===== src/rtl/hc4_prog_loader_pkg.sv =====
// Shared constants and FSM encoding for the hc4 program ROM loader.
package hc4_prog_loader_pkg;

  localparam int unsigned ROM_ADDR_W = 12;
  localparam int unsigned ROM_DATA_W = 8;
  localparam int unsigned TMO_W      = 16;

  localparam logic [ROM_DATA_W-1:0] LDR_SYNC    = 8'h48;
  localparam logic [TMO_W-1:0]      LDR_TIMEOUT = 16'd50000;

  // Frame parser states, one per field of the frame.
  typedef enum logic [2:0] {
    ST_IDLE   = 3'd0,
    ST_ADDR_H = 3'd1,
    ST_ADDR_L = 3'd2,
    ST_LEN_H  = 3'd3,
    ST_LEN_L  = 3'd4,
    ST_DATA   = 3'd5,
    ST_CHK    = 3'd6
  } ldr_state_t;

endpackage


===== src/rtl/hc4_prog_loader.sv =====
// hc4 program ROM loader: parses framed host bytes, writes the ROM, verifies the
// checksum and holds the CPU until a load passes.
module hc4_prog_loader
  import hc4_prog_loader_pkg::*;
#(
  parameter int unsigned         ADDR_W    = ROM_ADDR_W,
  parameter int unsigned         DATA_W    = ROM_DATA_W,
  parameter logic [DATA_W-1:0]   SYNC_BYTE = LDR_SYNC,
  parameter logic [TMO_W-1:0]    TIMEOUT   = LDR_TIMEOUT
) (
  input  logic              clk,
  input  logic              reset,
  input  logic [DATA_W-1:0] in_data,
  input  logic              in_valid,
  output logic              in_ready,
  output logic              rom_we,
  output logic [ADDR_W-1:0] rom_waddr,
  output logic [DATA_W-1:0] rom_wdata,
  output logic              cpu_run,
  output logic              busy,
  output logic              load_ok,
  output logic              load_err
);

  localparam int unsigned HI_W = ADDR_W - DATA_W;

  ldr_state_t        r_state;
  logic              r_in_ready;
  logic              r_rom_we;
  logic [ADDR_W-1:0] r_rom_waddr;
  logic [DATA_W-1:0] r_rom_wdata;
  logic              r_cpu_run;
  logic              r_busy;
  logic              r_load_ok;
  logic              r_load_err;
  logic [ADDR_W-1:0] r_ptr;
  logic [ADDR_W-1:0] r_rem;
  logic [DATA_W-1:0] r_sum;
  logic [TMO_W-1:0]  r_tmo;

  logic              w_acc;
  logic [DATA_W-1:0] w_chk;

  assign w_acc = in_valid && r_in_ready;
  assign w_chk = r_sum + in_data;

  // Frame FSM with pointer, remaining count, checksum and idle timeout.
  always_ff @(posedge clk) begin
    if (reset) begin
      r_state     <= ST_IDLE;
      r_in_ready  <= 1'b0;
      r_rom_we    <= 1'b0;
      r_rom_waddr <= '0;
      r_rom_wdata <= '0;
      r_cpu_run   <= 1'b0;
      r_busy      <= 1'b0;
      r_load_ok   <= 1'b0;
      r_load_err  <= 1'b0;
      r_ptr       <= '0;
      r_rem       <= '0;
      r_sum       <= '0;
      r_tmo       <= '0;
    end else begin
      r_in_ready <= 1'b1;
      r_rom_we   <= 1'b0;
      r_load_ok  <= 1'b0;
      r_load_err <= 1'b0;

      // Idle clocks inside a frame abort the load once TIMEOUT is reached.
      if ((r_state != ST_IDLE) && !w_acc) begin
        if (r_tmo == TIMEOUT - TMO_W'(1)) begin
          r_load_err <= 1'b1;
          r_state    <= ST_IDLE;
          r_busy     <= 1'b0;
          r_tmo      <= '0;
        end else begin
          r_tmo <= r_tmo + TMO_W'(1);
        end
      end else begin
        r_tmo <= '0;
      end

      if (w_acc) begin
        case (r_state)
          ST_IDLE: begin
            if (in_data == SYNC_BYTE) begin
              r_state   <= ST_ADDR_H;
              r_cpu_run <= 1'b0;
              r_busy    <= 1'b1;
            end
          end
          ST_ADDR_H: begin
            r_ptr[ADDR_W-1:DATA_W] <= in_data[HI_W-1:0];
            r_state                <= ST_ADDR_L;
          end
          ST_ADDR_L: begin
            r_ptr[DATA_W-1:0] <= in_data;
            r_state           <= ST_LEN_H;
          end
          ST_LEN_H: begin
            r_rem[ADDR_W-1:DATA_W] <= in_data[HI_W-1:0];
            r_state                <= ST_LEN_L;
          end
          ST_LEN_L: begin
            r_rem[DATA_W-1:0] <= in_data;
            r_sum             <= '0;
            r_state           <= ST_DATA;
          end
          ST_DATA: begin
            r_rom_we    <= 1'b1;
            r_rom_waddr <= r_ptr;
            r_rom_wdata <= in_data;
            r_ptr       <= r_ptr + ADDR_W'(1);
            r_sum       <= w_chk;
            if (r_rem == '0) begin
              r_state <= ST_CHK;
            end else begin
              r_rem <= r_rem - ADDR_W'(1);
            end
          end
          ST_CHK: begin
            if (w_chk == '0) begin
              r_load_ok <= 1'b1;
              r_cpu_run <= 1'b1;
            end else begin
              r_load_err <= 1'b1;
            end
            r_state <= ST_IDLE;
            r_busy  <= 1'b0;
          end
          default: begin
            r_state <= ST_IDLE;
            r_busy  <= 1'b0;
          end
        endcase
      end
    end
  end

  assign in_ready  = r_in_ready;
  assign rom_we    = r_rom_we;
  assign rom_waddr = r_rom_waddr;
  assign rom_wdata = r_rom_wdata;
  assign cpu_run   = r_cpu_run;
  assign busy      = r_busy;
  assign load_ok   = r_load_ok;
  assign load_err  = r_load_err;

endmodule


===== config.mk =====
export PLATFORM = ihp-sg13g2
export DESIGN_NAME = hc4_prog_loader
export DESIGN_NICKNAME = d
export VERILOG_FILES = /design/src/rtl/hc4_prog_loader_pkg.sv /design/src/rtl/hc4_prog_loader.sv
export SDC_FILE = /design/constraint.sdc
export NUM_CORES = 1
export LEC_CHECK = 0
export ABC_AREA = 1
export BUFFER_PORTS_ARGS = -buffer_cell sg13g2_buf_2
export CORE_MARGIN = 30
export CORE_UTILIZATION = 64
export DETAILED_ROUTE_END_ITERATION = 8
export GPL_TIMING_DRIVEN = 0
export PLACE_DENSITY = 0.94
export SLEW_MARGIN = 10
export SYNTH_ARGS = -nofsm -noshare
export SYNTH_HDL_FRONTEND = slang
export SYNTH_SLANG_ARGS = --single-unit

===== constraint.sdc =====
create_clock -name clk -period 2.15 [get_ports clk]
set_input_delay 0.43 -clock clk [delete_from_list [all_inputs] [get_ports clk]]
set_output_delay 0.43 -clock clk [all_outputs]
set_load 0.005 [all_outputs]

* Word-level counts from Yosys, hierarchy flattened
Index checks and enable logic that the tools add are counted.
** Word-level totals
- Bits in registers :: 77
- Input port bits :: 11
- Output and inout port bits :: 26
- Word-level logic and storage cells :: 84
** Operators by class
- Add/sub/neg operators :: 4
- Equal/unequal tests :: 11
- Muxes and demuxes :: 28
- Bitwise logic cells :: 3
- Reductions and logical operators :: 23
** Operator list (number)
- one-hot mux 8 bit (2 select lines) :: 3
- one-hot mux 3 bit (6 select lines) :: 1
- adder 16 x 1 -> 16 bit, second input constant :: 1
- == test 16 bit, second input constant :: 1
- one-hot mux 4 bit (2 select lines) :: 2
- two-way mux 3 bit :: 5
- two-way mux 1 bit :: 14
- adder 12 x 1 -> 12 bit, second input constant :: 1
- logical NOT 12 bit :: 1
- two-way mux 12 bit :: 1
- subtractor 12 x 1 -> 12 bit, second input constant :: 1
- nonzero test 2 bit :: 5
- == test 3 bit, second input constant :: 3
- adder 8 bit :: 1
- == test 8 x 7 -> 1 bit, second input constant :: 1
- logical NOT 8 bit :: 1
- AND reduction 2 bit :: 4
- == test 3 x 2 -> 1 bit, second input constant :: 2
- != test 2 bit, second input constant :: 3
- AND reduction 3 bit :: 2
- OR reduction 3 bit :: 2
- OR reduction 5 bit :: 1
- one-hot mux 1 bit (2 select lines) :: 2
- AND reduction 4 bit :: 1
- other kinds (7) :: 10

* Logic depth before layout (Yosys ltp)
Gate-level depths: netlist of run 1.
- Depth in word-level cells :: 7
- Gate-level depth with buffers :: 16
- Depth with buffers taken out :: 16

* Worst setup path after synthesis of run 1
Ideal clock, no wire load.
- Path kind :: reg2reg
- Start point :: reg r_rem[0]
- End point :: reg r_rem[7]
- Setup time :: 0.124 ns
- Arrival time :: 1.350 ns
- Required time :: 2.026 ns
- Slack :: 0.677 ns
- Stages on the path, launching flop included :: 16
- Buffers on the path :: 1
- Period minus slack after synthesis :: 1.473 ns
- Cells stage by stage :: dfrbpq_1 nor3_2 nand2_2 nor2_2 nand2_2 nor2_2 nand2b_2 nor2_2 nand3b_1 nor2_2 nand2_2 inv_4 nor2_2 buf_8 o21ai_1 a21oi_1
** Between the ends
- Word-level cells in the longest chain between the ends :: 3
- Elaborated cells on any way between the ends :: 6
- Classes of those cells :: 1 x add/sub; 1 x eq/ne; 2 x mux; 2 x reduce/logical
** Ends and longest elaborated chain
- from (decl) :: line hc4_prog_loader.sv:37 : logic [ADDR_W-1:0] r_rem;
- from (signal, indexed assignment) :: line hc4_prog_loader.sv:101 : r_rem[ADDR_W-1:DATA_W] <= in_data[HI_W-1:0];
- from (signal, indexed assignment) :: line hc4_prog_loader.sv:105 : r_rem[DATA_W-1:0] <= in_data;
- from (signal assigned) :: line hc4_prog_loader.sv:118 : r_rem <= r_rem - ADDR_W'(1);
- subtractor 12 x 1 -> 12 bit / logical NOT 12 bit (equally long branches) :: line hc4_prog_loader.sv:118, hc4_prog_loader.sv:115
- two-way mux 12 bit / != test 2 bit (equally long branches)
- one-hot mux 8 bit (2 select lines) / AND reduction 3 bit (equally long branches)
Several ways; a longest one is shown, not always the timed one. The select of a mux whose other input is x is not followed.
A chain may end at the register's enable or synchronous reset.

* Worst setup path after layout of run 1
- Start point :: reg r_rem[0]
- End point :: reg r_rem[6]
Same word-level chain as after synthesis.

==> results of run 1 <==
cell usage in the layout, fill, tap and decap left out, types with 2 or more instances in the layout:
cell,netlist,final
dfrbpq_1,77,77
tiehi,1,77
inv_1,62,65
a21oi_1,56,56
o21ai_1,56,56
nor2_1,53,53
nand2_1,47,47
buf_2,0,35
buf_1,16,33
nor3_1,24,24
nand3_1,20,20
buf_8,1,17
xnor2_1,15,15
nand2_2,10,10
nor2_2,7,7
nor2b_2,7,7
a221oi_1,7,7
xor2_1,6,6
nor4_1,4,4
nand2b_1,3,3
nand4_1,2,2
nand3b_1,2,2
inv_2,2,2
a21o_1,2,2
worst min-delay path by stage:
stage	from	end	slack, ns	depth (start not counted)
2_1_floorplan	r_tmo[0]	r_tmo[0]	0.26	1
3_3_place_gp	r_tmo[0]	r_tmo[0]	0.27	1
3_5_place_dp	cpu_run	cpu_run	0.29	2
4_1_cts	reset	r_ptr[2]	0.24	2
5_1_grt	reset	r_ptr[2]	0.24	2
6_report	reset	r_ptr[2]	0.26	2
report_power, final:
part           switching [mW]  total (mW)  internal, mW
logic                  0.0588      0.0767        0.0178
clock network           0.373       0.938         0.565
registers            0.000431        1.94          1.94
per-layer routing:
metal,track usage [%],vias to the layer above
Metal4,0.365,0
Metal1,-,1882
Metal2,20.1,1708
Metal5,0,-
Metal3,9.18,185
cell families after synthesis:
logic type / synth area share (%)
DFF: 51.6
buffers and inverters: 6.88
other: 0.0993
and+or+nand+nor: 21.5
AOI/OAI and AO/OA: 15.8
xor gates and xnor gates: 4.17
Yosys cell counts, drive strengths merged:
library cell  number
nand3             20
tiehi              1
and2               1
nor3              25
a21oi             56
xnor2             15
and3               1
o21ai             56
nor2b              7
a21o               2
nor4               4
dfrbpq            77
xor2               6
nand4              2
nand3b             2
buf               17
a221oi             7
nand2             57
inv               65
a22oi              1
nor2              60
nand2b             4
metrics by stage:
| stage | instances | power, mW | hold WS [ns] | worst slack [ns] | cell area, um^2 |
|---|---|---|---|---|---|
| finish | 634 | 2.95 | 0.256 | 0.198 | 8710 |
| detailed placement | 614 | 2.03 | 0.288 | 0.234 | 8300 |
| global placement | 597 | 2.02 | 0.270 | 0.427 | 8180 |
| global route | 634 | 3.02 | 0.236 | 0.0480 | 8710 |
| floorplan | 562 | 2.00 | 0.258 | 0.677 | 7860 |
| CTS | 634 | 2.96 | 0.243 | 0.223 | 8710 |
registers in the layout, indices dropped and copies added, names as in the netlist:
name,flops
cpu_run,1
rom_we,1
r_ptr,12
load_err,1
r_state,3
busy,1
r_sum,8
rom_waddr,12
r_tmo,16
rom_wdata,8
load_ok,1
in_ready,1
r_rem,12
layout make-up:
class	instances	area share (%)
multi-input combinational	326	34.8
timing repair buffer	52	5.06
inverter	65	4.17
clock inverter	3	0.187
buffer	17	1.60
clock buffer	17	4.50
sequential	77	43.3
tie	77	6.42
==> summary.md, run 1 <==
| Metric | Value |
|---|---|
| Status | finished with violations |
| Violated checks | max-fanout violations |
| Sequential cell area | 3770 um^2 |
| Slew @ Worst Pin | 0.255 ns |
| Max stage delay on crit path | 0.22 ns |
| Critical path depth | 16 |
| Hold_buf cts | 0 |
| Wire length on Metal3 | 5490 um |
| CTS Buffer Depth | 2 |
| Max-fanout violation count | 1 |
| Antenna diodes | 0 |
| Fin crit share | 90.8% |
| Metal2 wire length | 8460 um |
| Tap Cells | 0 |
| Tightest Hold Check Type | in -> reg |
| Slew margin rel. | 89.8% |
| VDD IR max | 4.27 mV |
| Antenna-violating nets left | 0 |
| CP Cell Sequence | nor3_2, nand2_2, nor2_2, nand2_2, nor2_2, nand2b_2, nor2_2, nand3b_1, nor2_2, nand2_2, inv_4, nor2_2, buf_8, buf_1, o21ai_1, a21oi_1 |
| Post-Synthesis Cell Area | 7310 um^2 |
| Area contributors post-synth | dfrbpq_1 (52%), a21oi_1 (6.9%), o21ai_1 (6.9%), nor2_1 (5.3%), nand2_1 (4.7%) |
| Setup crit end | r_rem[6] |
| Reg-to-reg slack, setup | 0.20 ns |
| Slowest CP cell | dfrbpq_1 |
| Synth Area per Inst | 15.0 um^2 |
| Synth unique cells | 29 |
| R2R Path End | r_rem[6] |
| DP HPWL | 11900 um |
| Die area | 27800 um^2 |
| Fillers | 417 |
| Clock slew at reported path FFs | 0.03 ns |
| DR iter-0 viols | 303 |
| CP most frequent cell | nor2_2 |
| Vias/cell | 5.95 |
| Clock sinks | 77 |
| CTS resizes | 0 |
| Initial Util | 64.8% |
| Global-route wire length before repair | 22800 um |
| DIE HEIGHT | 167 um |
| Clock root cell | buf_4 |
| Drt first pass iters | 5 |
| WP buf/inv | 3 |
| Leakage | 221 nW |
| Core ar. | 11300 um^2 |
| Seq/Total Area, Yosys | 51.6% |
| Flops & latches, synth | 77 |
| Synthesized instance count | 486 |
| Critical Path AT | 2.16 ns |
| GP Congestion | 0.500 |
| Pins over their slew limit | 0 |
| YS warnings | 1 |
| Final net count | 644 |
| Top-Level Pins | 37 |
| RSZ-0062 raised after global routing | false |
| Share of cells above drive strength 1 | 12.9% |
| Area taken by multi-input logic gates | 3030 um^2 |
| Pwr/cell area | 339 nW/um^2 |
| Gr usage total | 7.09% |
| Final hold violations | 0 |
| Setup TNS Final | 0 ns |
| Final setup viols | 0 |
| Port bufs | 35 |
| Skew final | 0.00429 ns |
| Htree depth | 4 |
| Postcts setup bufs | 0 |
| Area growth syn-to-layout | 19.2% |
| WL per Instance | 23.6 um |
| Routed WL | 15000 um |
| Top cell type by total area after synthesis | dfrbpq_1 |
| Die width | 167 um |
| Startpoint types | register |
| Initial antenna violation count | 0 |
| Pin count of the biggest net entering global routing | 17 |
| Number of max-cap violations | 0 |
| Worst R2R Path Depth | 16 |
| Final core utilization | 77.2% |
| Worst-Skew Late Latency | 0.34 ns |
| CTS buffer count | 17 |
| Vias in the first global route | 3497 |
| Yosys top cell area share | 51.6% |
| Fmax | 512 MHz |
| Remaining Overflow, GRT | 0 |
| Top routing layer in use | Metal4 |
| WS Path Type | reg -> reg |
| Setup crit end kind | register |
| Crit-path leading delay family | simple AND/OR/NAND/NOR gates |
| Via count | 3775 |
| Remaining DRCs | 0 |
| Max FO, Critical Path | 8 |
| FP Rows | 28 |
| Min Clock Period, post-route | 1.95 ns |
| Critical Path RT | 2.36 ns |
| Metal4 WL | 1010 um |
| Worst reg2reg startpoint | r_rem[0] |
| Origin of the worst setup path | r_rem[0] |
| TritonCTS clock tree | built |
Power figures use the tool's default switching activity.
==> inputs of run 2 (changes only) <==
CORE_MARGIN = 35   (was 30)
CORE_UTILIZATION = 60   (was 64)
PLACE_DENSITY = 0.89   (was 0.94)
==> summary.md, run 2 (same netlist as run 1, synthesis figures left out) <==
| Metric | Value |
|---|---|
| Clock sinks | 77 |
| DR iter-0 viols | 259 |
| CTS resizes | 0 |
| Setup crit end kind | register |
| Status | finished with violations |
| Htree depth | 4 |
| Final hold violations | 0 |
| Pwr/cell area | 338 nW/um^2 |
| Top reg by flops | r_tmo |
| DP HPWL | 11600 um |
| Antenna diodes | 0 |
| Startpoint types | register |
| Max reg flops | 16 |
| Routed WL | 14500 um |
| Violated checks | max-fanout violations |
| Commonest non-fill, non-tap cells in the layout | dfrbpq_1 (77), tiehi (77), inv_1 (65) |
| Clock root cell | buf_4 |
| RSZ-0062 raised after global routing | false |
| Layout Cells excl Fill | 634 |
| Tightest Hold Check Type | in -> reg |
| Max-fanout violation count | 1 |
| Global-route wire length before repair | 23300 um |
| Share of cells above drive strength 1 | 12.9% |
| Slew @ Worst Pin | 0.285 ns |
| GP Congestion | 0.510 |
| Via count | 3625 |
| Initial Util | 62.8% |
| Drt first pass iters | 5 |
| DP Cell Count | 614 |
| Min Clock Period, post-route | 1.96 ns |
| Critical Path AT | 2.16 ns |
| VDD IR max | 6.98 mV |
| Tap Cells | 0 |
| Setup TNS Final | 0 ns |
| Hold_buf cts | 0 |
| Skew final | 0.00411 ns |
| Critical Path RT | 2.35 ns |
| Gr usage total | 6.03% |
| CTS buffer count | 17 |
| Vias in the first global route | 3607 |
| CTS Buffer Depth | 2 |
| Leakage | 232 nW |
| Fmax | 510 MHz |
| Slew margin rel. | 88.6% |
| Die width | 180 um |
| Max stage delay on crit path | 0.22 ns |
| Die area | 32500 um^2 |
| Clock slew at reported path FFs | 0.03 ns |
| FP Rows | 28 |
| Area growth syn-to-layout | 19.2% |
| Remaining DRCs | 0 |
| Final net count | 644 |
| Crit-path leading delay family | simple AND/OR/NAND/NOR gates |
| TritonCTS clock tree | built |
| CP Cell Sequence | nor3_2, nand2_2, nor2_2, nand2_2, nor2_2, nand2b_2, nor2_2, nand3b_1, nor2_2, nand2_2, inv_4, nor2_2, buf_8, buf_1, o21ai_1, a21oi_1 |
| Max FO, Critical Path | 8 |
| Worst-Skew Late Latency | 0.33 ns |
| Port bufs | 35 |
| Pin count of the biggest net entering global routing | 17 |
| Slowest CP cell | dfrbpq_1 |
| Postcts setup bufs | 0 |
| Remaining Overflow, GRT | 0 |
| Vias/cell | 5.72 |
| Initial antenna violation count | 0 |
| WS Path Type | reg -> reg |
| Final setup viols | 0 |
| WP buf/inv | 3 |
| Fin crit share | 91.1% |
| Pins over their slew limit | 0 |
| Antenna-violating nets left | 0 |
| DIE HEIGHT | 180 um |
| Top-Level Pins | 37 |
| Core ar. | 11600 um^2 |
| WL per Instance | 22.8 um |
| Number of max-cap violations | 0 |
| CP most frequent cell | nor2_2 |
[run 2: cell counts in the layout (fill, tap and decap cells not counted)]
No cell type changed its count.
[run 2: layout make-up]
class | count | area [um^2]
clock buffers | 17 | 392
tie cells | 77 | 559
inverters | 65 | 363
repair buffers | 52 | 441
multi-input cells | 326 | 3030
flip-flops and latches | 77 | 3770
fillers | 501 | 2920
plain buffers | 17 | 140
clock inverters | 3 | 16.3
[run 2: final timing paths]
| check | startpoint | endpoint | slack (ns) | cells past startpoint |
|---|---|---|---|---|
| worst max-delay path | r_rem[0] | r_rem[6] | 0.19 | 16 |
| worst min-delay path | reset | r_ptr[2] | 0.23 | 2 |
| worst max register to register | r_rem[0] | r_rem[6] | 0.19 | 16 |
| worst min register to register | r_tmo[0] | r_tmo[0] | 0.28 | 1 |
[run 2: power breakdown]
part	total (mW)	switching (mW)	internal [mW]
clock network	0.931	0.367	0.564
logic	0.0762	0.0583	0.0178
registers	1.94	0.000469	1.94
total	2.94	0.426	2.52
[run 2: routing by layer]
layer   wire (um)  track usage (%)
Metal5         20                0
Metal4        798            0.132
Metal2       7810             15.7
Metal3       5840             9.03
[run 2: per-stage QoR]
stage	worst slack (ns)	instance area [um^2]	hold WS (ns)	util, %	total power, mW
2_1_floorplan	0.677	7860	0.258	-	2.00
3_3_place_gp	0.421	8180	0.269	70.3	2.02
3_5_place_dp	0.216	8300	0.276	71.4	2.03
4_1_cts	0.209	8710	0.218	74.9	2.96
5_1_grt	0.0290	8710	0.204	74.9	3.03
6_report	0.191	8710	0.232	74.9	2.94
==> inputs of run 3 (changes only) <==
RECOVER_POWER = 25   (was default)
==> summary.md, run 3 (same netlist as run 1, synthesis figures left out) <==
| Metric | Value |
|---|---|
| Status | finished with violations |
| Violated checks | max-fanout violations |
| Leakage | 231 nW |
| Min Clock Period, post-route | 1.96 ns |
| WL per Instance | 22.8 um |
| Core ar. | 11600 um^2 |
| Vias/cell | 5.75 |
| Port bufs | 35 |
| Area taken by multi-input logic gates | 3030 um^2 |
| Vias in the first global route | 3607 |
| Skew final | 0.00370 ns |
| Remaining Overflow, GRT | 0 |
| Setup TNS Final | 0 ns |
| Area growth syn-to-layout | 18.6% |
| DIE HEIGHT | 180 um |
| Initial antenna violation count | 0 |
| Tap Cells | 0 |
| Pre-CTS setup slack | 0.216 ns |
| Clock root cell | buf_4 |
| GP Congestion | 0.510 |
| Max-fanout violation count | 1 |
| Critical Path RT | 2.35 ns |
| Final core utilization | 74.5% |
| Top reg by flops | r_tmo |
| Final hold violations | 0 |
| CTS buffer count | 17 |
| Fin crit share | 91.1% |
| Postcts setup bufs | 0 |
| Die width | 180 um |
| Remaining DRCs | 0 |
| Slew @ Worst Pin | 0.265 ns |
| Max FO, Critical Path | 8 |
| Final net count | 644 |
| CTS resizes | 0 |
| Critical Path AT | 2.16 ns |
| DP HPWL | 11600 um |
| Antenna diodes | 0 |
| WS Path Type | reg -> reg |
| Routed WL | 14400 um |
| Max reg flops | 16 |
| Commonest non-fill, non-tap cells in the layout | dfrbpq_1 (77), tiehi (77), inv_1 (65) |
| Pin count of the biggest net entering global routing | 17 |
| Post-route setup slack | 0.190 ns |
| Power Total | 2.94 mW |
| RSZ-0062 raised after global routing | false |
| FP Rows | 28 |
| Clock slew at reported path FFs | 0.03 ns |
| Drt first pass iters | 4 |
| Setup crit end kind | register |
| Number of max-cap violations | 0 |
| Die area | 32500 um^2 |
| DR iter-0 viols | 231 |
| VDD IR max | 7.23 mV |
| CTS Buffer Depth | 2 |
| TritonCTS clock tree | built |
| Fmax | 510 MHz |
| Reg-to-reg slack, setup | 0.19 ns |
| Antenna-violating nets left | 0 |
| Fillers | 514 |
| Worst-Skew Late Latency | 0.33 ns |
| Global-route wire length before repair | 23300 um |
| Clock sinks | 77 |
| Share of cells above drive strength 1 | 9.15% |
| Startpoint types | register |
| Tightest Hold Check Type | in -> reg |
| Final setup viols | 0 |
| Gr usage total | 6.03% |
| Top-Level Pins | 37 |
| Via count | 3645 |
| Hold_buf cts | 0 |
| Sequential cell area | 3770 um^2 |
| Pwr/cell area | 339 nW/um^2 |
| DP Cell Count | 614 |
| Initial Util | 62.8% |
| Pins over their slew limit | 0 |
| Slew margin rel. | 89.4% |
| Htree depth | 4 |
| Layout Cells excl Fill | 634 |
[run 3: where the power goes]
| part | internal, mW | switching, mW | total [mW] |
|---|---|---|---|
| clock network | 0.564 | 0.365 | 0.929 |
| logic | 0.0177 | 0.0582 | 0.0759 |
| registers | 1.94 | 0.000374 | 1.94 |
[run 3: through the flow]
stage	hold slack, ns	cell area [um^2]
after floorplan	0.258	7860
after global placement	0.269	8180
after detailed placement	0.276	8300
after CTS	0.218	8710
after global routing	0.204	8670
final	0.232	8670
[run 3: final cells by class]
cell class              instances  area share (%)
tie cells                      77            6.45
multi-input cells             326            34.9
clock buffers                  17            4.52
flip-flops and latches         77            43.5
clock inverters                 3           0.188
plain buffers                  17            1.61
inverters                      65            4.19
repair buffers                 52            4.58
[run 3: worst paths after layout]
path,start,endpoint,depth (start not counted)
max,r_rem[0],r_rem[6],16
min,reset,r_ptr[2],2
max reg2reg,r_rem[0],r_rem[6],16
min reg2reg,r_tmo[0],r_tmo[0],1
[run 3: routing by layer]
layer   wire length (um)  vias to the layer above  share of wire, %  GRT usage, %
Metal5                59                        -              0.41             0
Metal4               967                        8               6.7         0.132
Metal3              5820                      161                40          9.03
Metal2              7600                     1591                53          15.7
Metal1                 -                     1885                 -             -
[run 3: worst max-delay path, cell delays in order, from the launching register on]
cell      delay [ns]
dfrbpq_1        0.22
nor3_2          0.16
nand2_2         0.10
nor2_2          0.09
nand2_2         0.09
nor2_2          0.07
nand2b_2        0.09
nor2_2          0.10
nand3b_1        0.17
nor2_2          0.11
nand2_2         0.08
inv_4           0.04
nor2_2          0.07
buf_8           0.11
buf_1           0.15
o21ai_1         0.14
a21oi_1         0.06
